**src/rtl/sad_search_ctrl.sv**
```systemverilog
// sad_search_ctrl: full-search block-matching sequencer.
//
// Walks every (dx, dy) offset in [-RANGE, +RANGE]^2 in raster order (dx fastest).
// For each offset it issues one window fetch request, waits for the tree-sum of
// that window and keeps the strictly smallest sum together with its offset.
// Ties keep the earlier candidate.
//
// Ports:
//   clk, rst           clock (rising edge), asynchronous active-high reset
//   start              one-cycle pulse; accepted only while idle
//   win_req/win_ack    window fetch handshake; win_dx/win_dy stable while win_req
//   sum_valid/sum_in   tree-sum strobe and value for the last acked window
//   busy, done         search in progress / one-cycle result-valid pulse
//   best_dx/dy/sum     offset and value of the minimum sum (held until next start)
//
// Optional build macro SAD_EARLY_EXIT_EN adds input thresh and output
// early_exit. Once the running minimum is <= thresh the search ends at once
// and early_exit is raised with done.
module sad_search_ctrl #(
  parameter int INPUT_SIZE = 9,
  parameter int RANGE      = 4,
  parameter int OFF_W      = 8
) (
  input  logic                         clk,
  input  logic                         rst,
  input  logic                         start,
  output logic                         win_req,
  output logic signed [OFF_W-1:0]      win_dx,
  output logic signed [OFF_W-1:0]      win_dy,
  input  logic                         win_ack,
  input  logic                         sum_valid,
  input  logic signed [INPUT_SIZE+7:0] sum_in,
`ifdef SAD_EARLY_EXIT_EN
  input  logic signed [INPUT_SIZE+7:0] thresh,
  output logic                         early_exit,
`endif
  output logic                         busy,
  output logic                         done,
  output logic signed [OFF_W-1:0]      best_dx,
  output logic signed [OFF_W-1:0]      best_dy,
  output logic signed [INPUT_SIZE+7:0] best_sum
);

  localparam int SW = INPUT_SIZE + 8;

  localparam logic [2:0] ST_IDLE = 3'd0;
  localparam logic [2:0] ST_REQ  = 3'd1;
  localparam logic [2:0] ST_WAIT = 3'd2;
  localparam logic [2:0] ST_CMP  = 3'd3;
  localparam logic [2:0] ST_DONE = 3'd4;

  localparam logic signed [OFF_W-1:0] OFF_MAX = OFF_W'(RANGE);
  localparam logic signed [OFF_W-1:0] OFF_MIN = -OFF_MAX;
  localparam logic signed [SW-1:0]    SUM_MAX = {1'b0, {(SW-1){1'b1}}};

  logic [2:0]              state_q, state_d;
  logic signed [OFF_W-1:0] dx_q, dy_q;
  logic signed [SW-1:0]    sum_q;      // sum captured on the sum_valid strobe
  logic                    better;
  logic                    last;
  logic                    early_hit;

  assign better = sum_q < best_sum;
  assign last   = (dx_q == OFF_MAX) && (dy_q == OFF_MAX);

`ifdef SAD_EARLY_EXIT_EN
  logic signed [SW-1:0] upd_best;
  logic                 early_q;

  assign upd_best   = better ? sum_q : best_sum;
  assign early_hit  = upd_best <= thresh;
  assign early_exit = early_q;
`else
  assign early_hit  = 1'b0;
`endif

  always_comb begin
    state_d = state_q;
    case (state_q)
      ST_IDLE: if (start) state_d = ST_REQ;
      ST_REQ:  if (win_ack) state_d = ST_WAIT;
      ST_WAIT: if (sum_valid) state_d = ST_CMP;
      ST_CMP:  state_d = (last || early_hit) ? ST_DONE : ST_REQ;
      ST_DONE: state_d = ST_IDLE;
      default: state_d = ST_IDLE;
    endcase
  end

  always_ff @(posedge clk or posedge rst) begin
    if (rst) begin
      state_q  <= ST_IDLE;
      dx_q     <= '0;
      dy_q     <= '0;
      sum_q    <= '0;
      best_sum <= '0;
      best_dx  <= '0;
      best_dy  <= '0;
    end else begin
      state_q <= state_d;
      case (state_q)
        ST_IDLE: begin
          if (start) begin
            dx_q     <= OFF_MIN;
            dy_q     <= OFF_MIN;
            best_sum <= SUM_MAX;
            best_dx  <= OFF_MIN;
            best_dy  <= OFF_MIN;
          end
        end
        ST_WAIT: begin
          if (sum_valid) sum_q <= sum_in;
        end
        ST_CMP: begin
          if (better) begin
            best_sum <= sum_q;
            best_dx  <= dx_q;
            best_dy  <= dy_q;
          end
          // Advance only when another request follows; the final offset is held.
          if (state_d == ST_REQ) begin
            if (dx_q == OFF_MAX) begin
              dx_q <= OFF_MIN;
              dy_q <= dy_q + OFF_W'(1);
            end else begin
              dx_q <= dx_q + OFF_W'(1);
            end
          end
        end
        default: ;
      endcase
    end
  end

`ifdef SAD_EARLY_EXIT_EN
  // Hitting the threshold on the final candidate is a normal finish, not early.
  always_ff @(posedge clk or posedge rst) begin
    if (rst) early_q <= 1'b0;
    else     early_q <= (state_q == ST_CMP) && early_hit && !last;
  end
`endif

  assign win_req = (state_q == ST_REQ);
  assign win_dx  = dx_q;
  assign win_dy  = dy_q;
  assign busy    = (state_q == ST_REQ) || (state_q == ST_WAIT) || (state_q == ST_CMP);
  assign done    = (state_q == ST_DONE);

endmodule

```
**config.mk**
```make
export PLATFORM = asap7
export DESIGN_NAME = sad_search_ctrl
export DESIGN_NICKNAME = d
export VERILOG_FILES = /design/src/rtl/sad_search_ctrl.sv
export SDC_FILE = /design/constraint.sdc
export NUM_CORES = 1
export LEC_CHECK = 0
export BUFFER_PORTS_ARGS = -buffer_cell BUFx2_ASAP7_75t_R
export CORE_ASPECT_RATIO = 2
export CORE_MARGIN = 1.5
export CORE_UTILIZATION = 50
export CORNER = BC
export CTS_CLUSTER_DIAMETER = 5
export DETAILED_ROUTE_END_ITERATION = 7
export GPL_TIMING_DRIVEN = 1
export HOLD_SLACK_MARGIN = 2.0
export PLACE_DENSITY = 0.76
export SLEW_MARGIN = 20
export SYNTH_ARGS = -nofsm -noshare
export SYNTH_HDL_FRONTEND = slang
export SYNTH_SLANG_ARGS = --single-unit
```
**constraint.sdc**
```tcl
# times in ps, capacitances in fF
create_clock -name clk -period 440 [get_ports clk]
set_input_delay 88 -clock clk [delete_from_list [all_inputs] [get_ports clk]]
set_output_delay 88 -clock clk [all_outputs]
set_load 0.5 [all_outputs]
```
## Yosys cells after proc, flatten, opt, wreduce, memory -nomap -nowiden

Index checks and enable logic that the tools add are counted.

- Add/subtract/negate cells: 2
- Reductions and logical operators: 9
- $lt $le $gt $ge: 1
- Muxes and demuxes: 19
- Equality and inequality tests: 11

Operator list:

| cell | count |
|---|---|
| 8-bit one-hot mux with 2 select lines | 4 |
| 8-bit two-way mux | 7 |
| 17-bit two-way mux | 2 |
| 17-bit one-hot mux with 2 select lines | 1 |
| 17-bit < comparator | 1 |
| 8-bit by 2-bit adder with 8-bit output, second input constant | 2 |
| 8-bit by 4-bit equality test with 1-bit output, second input constant | 2 |
| 3-bit two-way mux | 4 |
| 3-bit one-hot mux with 4 select lines | 1 |
| 2-bit != test, second input constant | 4 |
| 3-bit by 1-bit equality test with 1-bit output, second input constant | 2 |
| 3-bit by 2-bit equality test with 1-bit output, second input constant | 2 |
| 3-bit AND reduction | 2 |
| 4-bit AND reduction | 1 |
| 3-bit equality test, second input constant | 1 |
| 3-bit zero test | 1 |
| 1-bit logical OR | 2 |
| 2-bit AND reduction | 1 |
| 2-bit nonzero test | 1 |
| 1-bit logical AND | 1 |

- Flip-flop bits (word level): 69
- Bits of input ports: 22
- Logic and storage cells: 49

## Longest topological paths before layout

Gate-level depths: netlist of run 1.

- Depth after elaboration: 7
- Depth in mapped cells: 9
- Gate-level depth less buffers: 7

## Worst setup path after synthesis of run 1

Ideal clock, no wire load.

- Path kind: input-to-reg
- Start: in start
- End: reg dy_q[4] (netlist: win_dy[4])
- Path buffers: 1
- Stages on the path: 8
- Slack: 172.4 ps
- Data arrival time: 252.6 ps
- Cells stage by stage: AND4x2 -> INVx3 -> OA21x2 -> OR2x2 -> BUFx6f -> OR5x1 -> XNOR2x1 -> NAND2x1

- Word-level cells in the longest chain between the ends: 5
- Elaborated cells on any way between the ends: 6
- Those cells by class: 3 x eq/ne; 2 x mux; 1 x reduce/logical

RTL lines:

| what | RTL line | RTL |
|---|---|---|
| from (decl) | 26 | `input logic start,` |
| 3-bit two-way mux | 80 | `ST_IDLE: if (start) state_d = ST_REQ;` |
| 3-bit one-hot mux with 4 select lines | 79 | `case (state_q)` |
| 3-bit by 1-bit equality test with 1-bit output | 120 | `if (state_d == ST_REQ) begin` |
| 2-bit != test (no line) | -- |  |
| 4-bit AND reduction (no line) (*) | -- |  |
| to (signal assigned) | 123 | `dy_q <= dy_q + OFF_W'(1);` |
| to (decl) | 57 | `logic signed [OFF_W-1:0] dx_q, dy_q;` |

Every way passes the cells marked *; elsewhere a longest branch is shown, timed or not.
A chain may end at the register's enable or synchronous reset.

## Final worst setup path of run 1

- Start: reg state_q[0]
- End: reg best_sum[10]

- Word-level cells in the longest chain between the ends: 3
- Elaborated cells on any way between the ends: 7
- Those cells by class: 3 x eq/ne; 1 x mux; 3 x reduce/logical

RTL lines:

| what | RTL line | RTL |
|---|---|---|
| from (decl) | 56 | `logic [2:0] state_q, state_d;` |
| from (signal assigned) | 99 | `state_q <= state_d;` |
| 3-bit by 2-bit equality test with 1-bit output / 3-bit zero test (equally long branches) | 100 | `case (state_q)` |
| 2-bit != test (no line) / 2-bit nonzero test (equally long branches) | -- |  |
| 3-bit AND reduction (no line) | -- |  |
| to (signal assigned) | 115 | `best_sum <= sum_q;` |
| to (decl) | 41 | `output logic signed [INPUT_SIZE+7:0] best_sum` |

Parallel ways exist; a longest one is shown, timed or not.

==> results of run 1 <==
[cell type report]
class / instances / area, um^2 / share of cell area [%]
flip-flops and latches: 69 / 26.2 / 40.0
multi-input cells: 208 / 22.5 / 34.4
repair buffers: 77 / 6.14 / 9.39
well taps: 106 / 3.09 / 4.73
tie cells: 69 / 3.02 / 4.62
inverters: 63 / 2.80 / 4.28
clock buffers: 10 / 1.15 / 1.76
clock inverters: 6 / 0.525 / 0.803
[stage by stage]
stage / area [um^2] / hold WS [ps] / instances / power, W / setup WS [ps]
after floorplan: 56.1 / 38.1 / 429 / 0.000812 / 172
after global placement: 63.0 / 39.4 / 590 / 0.000886 / 62.4
after detailed placement: 63.0 / 39.5 / 590 / 0.000892 / 59.1
after CTS: 64.7 / 39.7 / 606 / 0.00106 / 85.2
after global routing: 65.4 / 41.1 / 608 / 0.00109 / 67.6
final: 65.4 / 39.4 / 608 / 0.00106 / 77.8
[logic make-up (layout without fill, tap and decap cells)]
| logic type | Yosys count | after routing | share of synthesized area [%] |
|---|---|---|---|
| XOR/XNOR | 13 | 13 | 3.95 |
| AND/OR/NAND/NOR | 103 | 103 | 18.9 |
| other | 1 | 69 | 0.0824 |
| buffers and inverters | 83 | 156 | 8.29 |
| AO/OA/AOI/OAI | 92 | 92 | 19.5 |
| flip-flops | 69 | 69 | 49.3 |
[worst max path at each step]
stage	start	to	cells after the start	slack, ps
after floorplan	start	win_dy[4]	8	172
after global placement	start	best_sum[6]	8	62
after detailed placement	start	best_sum[1]	8	59
after CTS	state_q[0]	best_sum[5]	8	85
after global routing	state_q[0]	best_sum[10]	8	68
final	state_q[0]	best_sum[10]	8	78
[state kept, by name, summed over array words and instances, names as in the netlist]
name      flops
best_dx       8
win_dy        8
best_dy       8
state_q       3
sum_q        17
win_dx        8
best_sum     17
[cells in the mapped netlist]
master	count
OA21x2_ASAP7_75t_R	18
INVx1_ASAP7_75t_R	62
XNOR2x1_ASAP7_75t_R	1
OR3x2_ASAP7_75t_R	1
OAI21x1_ASAP7_75t_R	6
DFFASRHQNx1_ASAP7_75t_R	69
AOI22x1_ASAP7_75t_R	4
BUFx6f_ASAP7_75t_R	2
NOR2x1_ASAP7_75t_R	4
BUFx2_ASAP7_75t_R	17
AND2x2_ASAP7_75t_R	4
OR5x1_ASAP7_75t_R	3
AND4x1_ASAP7_75t_R	38
AO21x1_ASAP7_75t_R	19
OR4x1_ASAP7_75t_R	6
OR2x2_ASAP7_75t_R	2
AND4x2_ASAP7_75t_R	1
OR3x1_ASAP7_75t_R	3
XOR2x2_ASAP7_75t_R	1
AO22x1_ASAP7_75t_R	3
OAI22x1_ASAP7_75t_R	2
INVx3_ASAP7_75t_R	1
AOI211x1_ASAP7_75t_R	1
OA211x2_ASAP7_75t_R	3
BUFx3_ASAP7_75t_R	1
NAND2x1_ASAP7_75t_R	28
AND5x1_ASAP7_75t_R	1
AO221x1_ASAP7_75t_R	1
AO222x2_ASAP7_75t_R	1
OA22x2_ASAP7_75t_R	3
AND3x1_ASAP7_75t_R	11
AOI21x1_ASAP7_75t_R	31
TIEHIx1_ASAP7_75t_R	1
XNOR2x2_ASAP7_75t_R	11
AND5x2_ASAP7_75t_R	1
[layer usage]
layer	track usage (%)	vias up	part of all wire, %
M7	0	-	0
M6	0	0	0
M5	2.54	0	4.1
M4	2.21	50	7.2
M3	18.1	213	57
M2	14.0	2159	31
M1	-	1436	-
[worst register-to-register path, stage by stage (launching register included)]
cell,delay (ps)
DFFASRHQNx1_ASAP7_75t_R,57
INVx1_ASAP7_75t_R,21
AND4x1_ASAP7_75t_R,22
AOI21x1_ASAP7_75t_R,15
AND3x1_ASAP7_75t_R,23
OAI21x1_ASAP7_75t_R,57
NAND2x1_ASAP7_75t_R,94
BUFx3_ASAP7_75t_R,45
AOI21x1_ASAP7_75t_R,22
[power by group through the flow]
stage          logic [W]  registers [W]  clock network, W
6_report        0.000472       0.000416          0.000168
5_1_grt         0.000493       0.000421          0.000176
4_1_cts         0.000471       0.000417          0.000169
3_5_place_dp    0.000469       0.000423                 0
3_3_place_gp    0.000464       0.000422                 0
2_1_floorplan   0.000404       0.000407                 0
==> out/qor.csv, run 1 <==
metric,value,unit
status,finished clean,
critical_path_arrival,403,ps
swShare,42.3,%
syn-mean-instance-area,0.147,um^2
total_power_density_per_cell_area,16200,mW/mm^2
worst_slew_margin_rel,29.8,%
timing.critical_path.from_type,flop,
timing.setup.tns,0,ps
remaining_drc_errors,0,
report.final.hold_viol_count,0,
worst-setup-path-type,reg -> reg,
ys_seq_elements,69,
crit_required,481,ps
worst_hold_endpoint,best_dx[5],
syn-cell-area,53.1,um^2
drtPass1Iterations,4,
reg2reg_slack,78,ps
route.m3.wl,643,um
via_per_inst,6.35,
critical-path-slowest-cell,NAND2x1_ASAP7_75t_R,
post_cts_hold_buffer_count,0,
final.period_utilization,82.3,%
crit-reg2reg-launch,state_q[0],
fin_worst_skew,3.56,ps
crit_family,simple AND/OR/NAND/NOR gates,
total_leakage_power,36.3,nW
min_delay_path_depth,1,
period_needed,362,ps
min_from,best_dx[5],
area_growth,23.1,%
ys_seq_area_share,49.3,%
via_count_of_the_first_global_routing_pass,3643,
drt-m2-wl,353,um
routed-via-count,3858,
max-cap-violations,0,
clk-insertion-delay-late,47,ps
cp_num_buf_inv,2,
pin_count,74,
grt_use_total,7.64,%
routed_wirelength,1120,um
critical_path_endpoint_category,flop,
switchingPower,0.000447,W
timing.critical_path.mode_cell,AOI21x1_ASAP7_75t_R,
synth_top_area_cell,DFFASRHQNx1_ASAP7_75t_R,
core_area,104,um^2
tightest_slew,225,ps
p_clk_share,15.9,%
worstReg2RegEnd,best_sum[10],
drtAntennaViolNets,0,
clock_tree.htree_level_count,3,
synth_cells,361,
number_of_buffers_inserted_during_clock_tree_synthesis,9,
die-height,17.6,um
clock_tree.root_cell,BUFx4_ASAP7_75t_R,
fin_nets,519,
place.port_buffers,73,
num-fill-cells,620,
setup_viol,0,
first_iter_violations,39,
dp_hpwl,844,um
rsz0062_at_grt,false,
slew_violations,0,
global_placement_routability_congestion,0.534,
hold_class,reg -> reg,
die_width,10.3,um
power.sequential.fraction,39.4,%
wl_m4,81,um
ys_types,35,
path_clk_slew,18,ps
layout.cells.most_common_list,"BUFx2_ASAP7_75t_R (73), DFFASRHQNx1_ASAP7_75t_R (69), TIEHIx1_ASAP7_75t_R (69), INVx1_ASAP7_75t_R (61), AND4x1_ASAP7_75t_R (38)",
max_clock_freq,2.76,GHz
cp_cell_sequence,INVx1 > AND4x1 > AOI21x1 > AND3x1 > OAI21x1 > NAND2x1 > BUFx3 > AOI21x1,
crit_path_max_fanout,34,
cts_setup_buffers,0,
max-clock-path-buffers,2,
detail_route.wl_per_cell,1.85,um
crit_path_max_incr_delay,93,ps
reg2reg_depth,8,
comb_power_share,44.7,%
largest_net_degree_at_the_start_of_global_routing,70,
die_area,181,um^2
antennaDiodeCount,0,
synth.yosys.warnings,1,
first_pass_grt_wire_length,1790,um
p_int,0.000609,W
max-vdd-ir-drop,4.28,mV
cts.repair.resized,0,
grt.overflow.total,0,
cts.sinks,69,
synth.top_cells.by_area,"DFFASRHQNx1_ASAP7_75t_R (49%), AND4x1_ASAP7_75t_R (7.3%), AOI21x1_ASAP7_75t_R (6.8%)",
placement_rows,53,
fin_util,63.1,%
effective_utilization_at_floorplan,51.3,%
yosys.area.top_type_share,49.3,%
post_route_cells_drive_above_1_share,28.1,%
layout_commonest_cell,BUFx2_ASAP7_75t_R,
tritoncts,done,
No activity file was read; power rests on OpenSTA's default activity.
==> run 2: changes to the inputs <==
--- a/config.mk
+++ b/config.mk
@@ -14,7 +14,7 @@
 export DETAILED_ROUTE_END_ITERATION = 7
 export GPL_TIMING_DRIVEN = 1
 export HOLD_SLACK_MARGIN = 2.0
-export PLACE_DENSITY = 0.76
+export PLACE_DENSITY = 0.79
 export SLEW_MARGIN = 20
 export SYNTH_ARGS = -nofsm -noshare
 export SYNTH_HDL_FRONTEND = slang
==> constraint.sdc (replaced) <==
# times in ps, capacitances in fF
create_clock -name clk -period 330 [get_ports clk]
set_input_delay 66 -clock clk [delete_from_list [all_inputs] [get_ports clk]]
set_output_delay 66 -clock clk [all_outputs]
set_load 0.5 [all_outputs]
==> run 2 against run 1 <==
Effect of this change:
- sequential share of layout area down 0.13 points
- first-iteration DRC count rose to 2.5 times the previous value
- global-route usage up 0.18 points
- combinational power up 37%
- worst hold slack worse by 8.0 ps
- sequential power up 33%
- worst setup slack worse by 16 ps
- largest power group unchanged
- clock skew down 0.11 ps
- critical endpoint is now best_sum[12]
- sequential cell count unchanged
- power up 36%
- cell count up 0.49%
- design area up 0.33%
==> out/qor.csv, run 2 (synthesized netlist as in run 1, its figures left out) <==
metric,value,unit,change
timing.critical_path.from_type,flop,,
wl_m4,92,um,+14%
slew_violations,0,,unchanged
routed_wirelength,1120,um,about the same
die_area,181,um^2,unchanged
status,finished clean,,
critical_path_arrival,300,ps,-103 ps
route.m3.wl,639,um,-0.62%
die-height,17.6,um,unchanged
drtPass1Iterations,4,,unchanged
remaining_drc_errors,0,,unchanged
hold-worst-slack,31.4,ps,-7.99 ps
global_placement_routability_congestion,0.557,,+4.3%
layout.cells.most_common_list,"BUFx2_ASAP7_75t_R (76), DFFASRHQNx1_ASAP7_75t_R (69), TIEHIx1_ASAP7_75t_R (69), INVx1_ASAP7_75t_R (61), AND4x1_ASAP7_75t_R (38)",,
effective_utilization_at_floorplan,51.3,%,unchanged
grt_use_total,7.83,%,+0.18 points
drtAntennaViolNets,0,,unchanged
die_width,10.3,um,unchanged
max-cap-violations,0,,unchanged
critical-path-slowest-cell,DFFASRHQNx1_ASAP7_75t_R,,
hold_class,in -> reg,,
via_count_of_the_first_global_routing_pass,3745,,+2.8%
first_pass_grt_wire_length,1820,um,+1.6%
clock_tree.root_cell,BUFx4_ASAP7_75t_R,,
fin_nets,523,,+0.77%
antennaDiodeCount,0,,unchanged
cp_cell_sequence,INVx1 > AND4x1 > AOI21x1 > OA211x2 > AOI21x1 > NAND2x1 > BUFx3 > AOI21x1,,
setup_viol,0,,unchanged
crit_required,362,ps,-119 ps
routed-via-count,3839,,-0.49%
total_power_density_per_cell_area,21900,mW/mm^2,+36%
first_iter_violations,98,,+150%
max-vdd-ir-drop,5.91,mV,+38%
period_needed,268,ps,-94.4 ps
timing.setup.tns,0,ps,unchanged
report.final.hold_viol_count,0,,unchanged
path_clk_slew,16,ps,-2 ps
crit_path_max_incr_delay,59,ps,-34 ps
fin_util,63.3,%,+0.21 points
layout_commonest_cell,BUFx2_ASAP7_75t_R,,
post_cts_hold_buffer_count,0,,unchanged
dp_hpwl,860,um,+1.9%
total_leakage_power,36.8,nW,+1.3%
placement_rows,53,,unchanged
grt.overflow.total,0,,unchanged
area_growth,23.5,%,
clock_tree.htree_level_count,3,,unchanged
via_per_inst,6.28,,-0.98%
core_area,104,um^2,unchanged
layout_top_registers,"best_sum: 17 flops, sum_q: 17 flops",,
worst_slew_margin_rel,59.2,%,+29 points
number_of_buffers_inserted_during_clock_tree_synthesis,9,,unchanged
cts_setup_buffers,0,,unchanged
rsz0062_at_grt,false,,
timing.critical_path.mode_cell,AOI21x1_ASAP7_75t_R,,
post_route_cells_drive_above_1_share,28.5,%,+0.43 points
cts.sinks,69,,unchanged
max-clock-path-buffers,2,,unchanged
worst-setup-path-type,reg -> reg,,
clk-insertion-delay-late,47,ps,about the same
detail_route.wl_per_cell,1.84,um,-0.58%
crit_path_max_fanout,14,,-59%
largest_net_degree_at_the_start_of_global_routing,40,,-43%
drt-m2-wl,339,um,-4.0%
pin_count,74,,unchanged
critical_path_endpoint_category,flop,,
fin_worst_skew,3.45,ps,-0.107 ps
tightest_slew,131,ps,-94.2 ps
final.period_utilization,81.2,%,-1.2 points
max_clock_freq,3.73,GHz,+35%
cts.repair.resized,0,,unchanged
tritoncts,done,,
place.port_buffers,73,,unchanged
## run 2: stage by stage
stage | instances | total power, W | setup slack [ps] | cell area, um^2
CTS | 611 | 0.00144 | 65.7 | 65.6
global route | 611 | 0.00149 | 53.2 | 65.6
global placement | 596 | 0.00120 | 62.7 | 63.8
detailed placement | 596 | 0.00121 | 58.3 | 63.8
finish | 611 | 0.00144 | 62.2 | 65.6
floorplan | 429 | 0.00108 | 84.4 | 56.1
## run 2: path summary, 6_finish.rpt
| path | cells after the start | start | slack, ps | endpoint |
|---|---|---|---|---|
| setup / recovery | 8 | state_q[1] | 62 | best_sum[12] |
| hold / removal | 2 | sum_in[1] | 31 | sum_q[1] |
| setup reg to reg | 8 | state_q[1] | 62 | best_sum[12] |
| hold reg to reg | 1 | best_dy[6] | 40 | best_dy[6] |
| max in group asynchronous | 3 | rst | 208 | best_sum[12] |
| min in group asynchronous | 2 | rst | 45 | best_dy[6] |
## run 2: cell type report
class,instances,area (um^2)
clock buffers,15,1.78
fillers,560,38.0
inverters,63,2.80
multi-input cells,208,22.5
flip-flops and latches,69,26.2
well taps,106,3.09
tie cells,69,3.02
repair buffers,81,6.25
## run 2: metal layers
layer / GRT usage (%) / share of wire (%)
M4: 2.40 / 8.2
M6: 0 / 0
M3: 18.6 / 57
M2: 13.7 / 30
M7: 0 / 0
M5: 3.08 / 4.5
## run 2: worst max-delay path, delay by kind of cell, from the launching register on
| family | cells | cell delay (ps) |
|---|---|---|
| AOI/OAI and AO/OA | 4 | 69 |
| and+or+nand+nor | 2 | 61 |
| DFF | 1 | 59 |
| buffers and inverters | 2 | 58 |
## run 2: power by group
group	total, W	internal (W)	switching, W	leakage, nW
Sequential	0.000555	0.000429	0.000126	8.57
Clock	0.000235	0.000130	0.000104	1.42
Combinational	0.000647	0.000298	0.000350	26.8
Total	0.00144	0.000857	0.000580	36.8
==> run 3: changes to the inputs <==
--- a/config.mk
+++ b/config.mk
@@ -14,7 +14,7 @@
 export DETAILED_ROUTE_END_ITERATION = 7
 export GPL_TIMING_DRIVEN = 1
 export HOLD_SLACK_MARGIN = 2.0
-export PLACE_DENSITY = 0.79
+export PLACE_DENSITY = 0.76
 export SLEW_MARGIN = 20
 export SYNTH_ARGS = -nofsm -noshare
 export SYNTH_HDL_FRONTEND = slang
==> constraint.sdc (replaced) <==
# times in ps, capacitances in fF
create_clock -name clk -period 265 [get_ports clk]
set_input_delay 53 -clock clk [delete_from_list [all_inputs] [get_ports clk]]
set_output_delay 53 -clock clk [all_outputs]
set_load 0.5 [all_outputs]
==> run 3 against run 2 <==
Effect of this change:
- power grew 28%
- clock power grew 35%
- critical endpoint is now best_dy[1]
- fmax grew 10%
- die area is the same
==> out/qor.csv, run 3 (synthesized netlist as in run 1, its figures left out) <==
metric,value,unit,change
global_placement_routability_congestion,0.557,,-0.16%
cp_num_buf_inv,2,,unchanged
tritoncts,done,,
max-clock-path-buffers,2,,unchanged
layout_commonest_cell,BUFx2_ASAP7_75t_R,,
drtPass1Iterations,4,,unchanged
layout.cells.most_common_list,"BUFx2_ASAP7_75t_R (73), DFFASRHQNx1_ASAP7_75t_R (69), TIEHIx1_ASAP7_75t_R (69), INVx1_ASAP7_75t_R (61), AND4x1_ASAP7_75t_R (38)",,
critical-path-slowest-cell,DFFASRHQNx1_ASAP7_75t_R,,
placement_rows,53,,unchanged
effective_utilization_at_floorplan,51.3,%,unchanged
dp.cells,606,,+1.7%
dp_hpwl,867,um,+0.80%
pin_count,74,,unchanged
sequential_standard_cell_area,26.2,um^2,unchanged
worst_slew_margin_rel,69.7,%,+10 points
grt_use_total,7.73,%,-0.10 points
finish.instance_area,66.6,um^2,+1.5%
drtAntennaViolNets,0,,unchanged
max-cap-violations,0,,unchanged
clock_tree.htree_level_count,3,,unchanged
timing.critical_path.from_type,flop,,
grt.overflow.total,0,,unchanged
layout_setup_ws,22.0,ps,-40.1 ps
wl_m4,101,um,+9.8%
worst-setup-path-type,reg -> reg,,
tightest_slew,97.0,ps,-33.5 ps
cp_cell_sequence,INVx1 > AND4x1 > AOI21x1 > OA211x2 > AOI21x1 > BUFx3 > AND4x1 > AO21x1,,
die_width,10.3,um,unchanged
layout_top_registers,"best_sum: 17 flops, sum_q: 17 flops",,
place.port_buffers,73,,unchanged
clk-insertion-delay-late,47,ps,about the same
routed-via-count,3920,,+2.1%
first_pass_grt_wire_length,1810,um,-0.72%
critical_path_endpoint_category,flop,,
dpl-instance-area,64.6,um^2,+1.2%
antennaDiodeCount,0,,unchanged
slew_violations,0,,unchanged
clock_tree.root_cell,BUFx4_ASAP7_75t_R,,
path_clk_slew,16,ps,about the same
first_iter_violations,88,,-10%
fin_worst_skew,3.01,ps,-0.441 ps
dp_worst_setup_slack,26.1,ps,-32.1 ps
reg2reg_slack,22,ps,-40 ps
via_count_of_the_first_global_routing_pass,3645,,-2.7%
total_leakage_power,37.7,nW,+2.5%
die_area,181,um^2,unchanged
hold-worst-slack,16.7,ps,-14.7 ps
report.final.hold_viol_count,0,,unchanged
max_clock_freq,4.12,GHz,+10%
hold_class,in -> async,,
post_cts_hold_buffer_count,0,,unchanged
die-height,17.6,um,unchanged
drt-m2-wl,345,um,+1.8%
crit_path_max_incr_delay,56,ps,-3 ps
number_of_buffers_inserted_during_clock_tree_synthesis,9,,unchanged
core_area,104,um^2,unchanged
period_needed,243,ps,-24.9 ps
route.m3.wl,645,um,+0.94%
fin_nets,533,,+1.9%
multi_input_area,22.5,um^2,unchanged
largest_net_degree_at_the_start_of_global_routing,52,,+30%
post_route_cells_drive_above_1_share,30.0,%,+1.5 points
routed_wirelength,1130,um,+0.62%
area_growth,25.4,%,
worstReg2RegEnd,best_dy[1],,
via_per_inst,6.30,,+0.30%
critical_path_arrival,276,ps,-24 ps
crit_path_max_fanout,13,,-1
status,finished clean,,
reg2reg_depth,8,,unchanged
crit_family,compound AO/OA/AOI/OAI gates,,
max-vdd-ir-drop,8.73,mV,+48%
cts.sinks,69,,unchanged
rsz0062_at_grt,false,,
detail_route.wl_per_cell,1.82,um,-1.2%
total_power_density_per_cell_area,27600,mW/mm^2,+26%
cts.repair.resized,0,,unchanged
final-instance-count-excl-fill,622,,+1.8%
setup_viol,0,,unchanged
crit_required,298,ps,-64 ps
crit-reg2reg-launch,state_q[0],,
remaining_drc_errors,0,,unchanged
final.period_utilization,91.7,%,+11 points
num-fill-cells,579,,+3.4%
timing.setup.tns,0,ps,unchanged
cts_setup_buffers,0,,unchanged
-- run 3: changes by cell type in the layout (fill, tap and decap cells not counted) --
cell                change
BUFx3_ASAP7_75t_R      +12
BUFx12_ASAP7_75t_R      -1
BUFx6f_ASAP7_75t_R      -2
INVx3_ASAP7_75t_R       +2
BUFx2_ASAP7_75t_R       -3
BUFx8_ASAP7_75t_R       +3
-- run 3: per-layer routing --
metal | part of all wire (%) | vias up | global-route usage, %
M1 | - | 1465 | -
M2 | 31 | 2157 | 14.2
M3 | 57 | 245 | 18.0
M4 | 8.9 | 53 | 2.73
M5 | 3.3 | 0 | 2.34
M6 | 0 | 0 | 0
M7 | 0 | - | 0
-- run 3: how the worst max path moves through the flow --
stage / depth (start not counted) / end / from
after floorplan: 8 / win_dy[4] / win_dx[5]
after global placement: 8 / win_dy[7] / start
after detailed placement: 8 / best_dx[0] / start
after CTS: 8 / best_dy[1] / state_q[0]
after global routing: 8 / best_dy[1] / state_q[0]
final: 8 / best_dy[1] / state_q[0]
-- run 3: worst reg2reg max path, delay by kind of cell, from the launching register on --
family	cells	stage delay, ps
buffers and inverters	2	49
AOI/OAI and AO/OA	4	72
and+or+nand+nor	2	53
DFF	1	56
-- run 3: report_power, final --
group / internal [W] / total [W] / switching (W)
logic: 0.000387 / 0.000836 / 0.000449
clock network: 0.000177 / 0.000317 / 0.000140
registers: 0.000533 / 0.000681 / 0.000147
-- run 3: layout make-up --
| type | instances | area share [%] |
|---|---|---|
| multi-input cells | 208 | 33.8 |
| clock buffers | 14 | 2.78 |
| clock inverters | 2 | 0.219 |
| inverters | 63 | 4.21 |
| flip-flops and latches | 69 | 39.3 |
| well taps | 106 | 4.64 |
| tie cells | 69 | 4.53 |
| repair buffers | 91 | 10.5 |
-- run 3: stage by stage --
step / power [W] / util [%]
after CTS: 0.00184 / 64.3
final: 0.00183 / 64.3
after global placement: 0.00151 / 62.3
after floorplan: 0.00135 / -
after detailed placement: 0.00152 / 62.3
after global routing: 0.00189 / 64.3
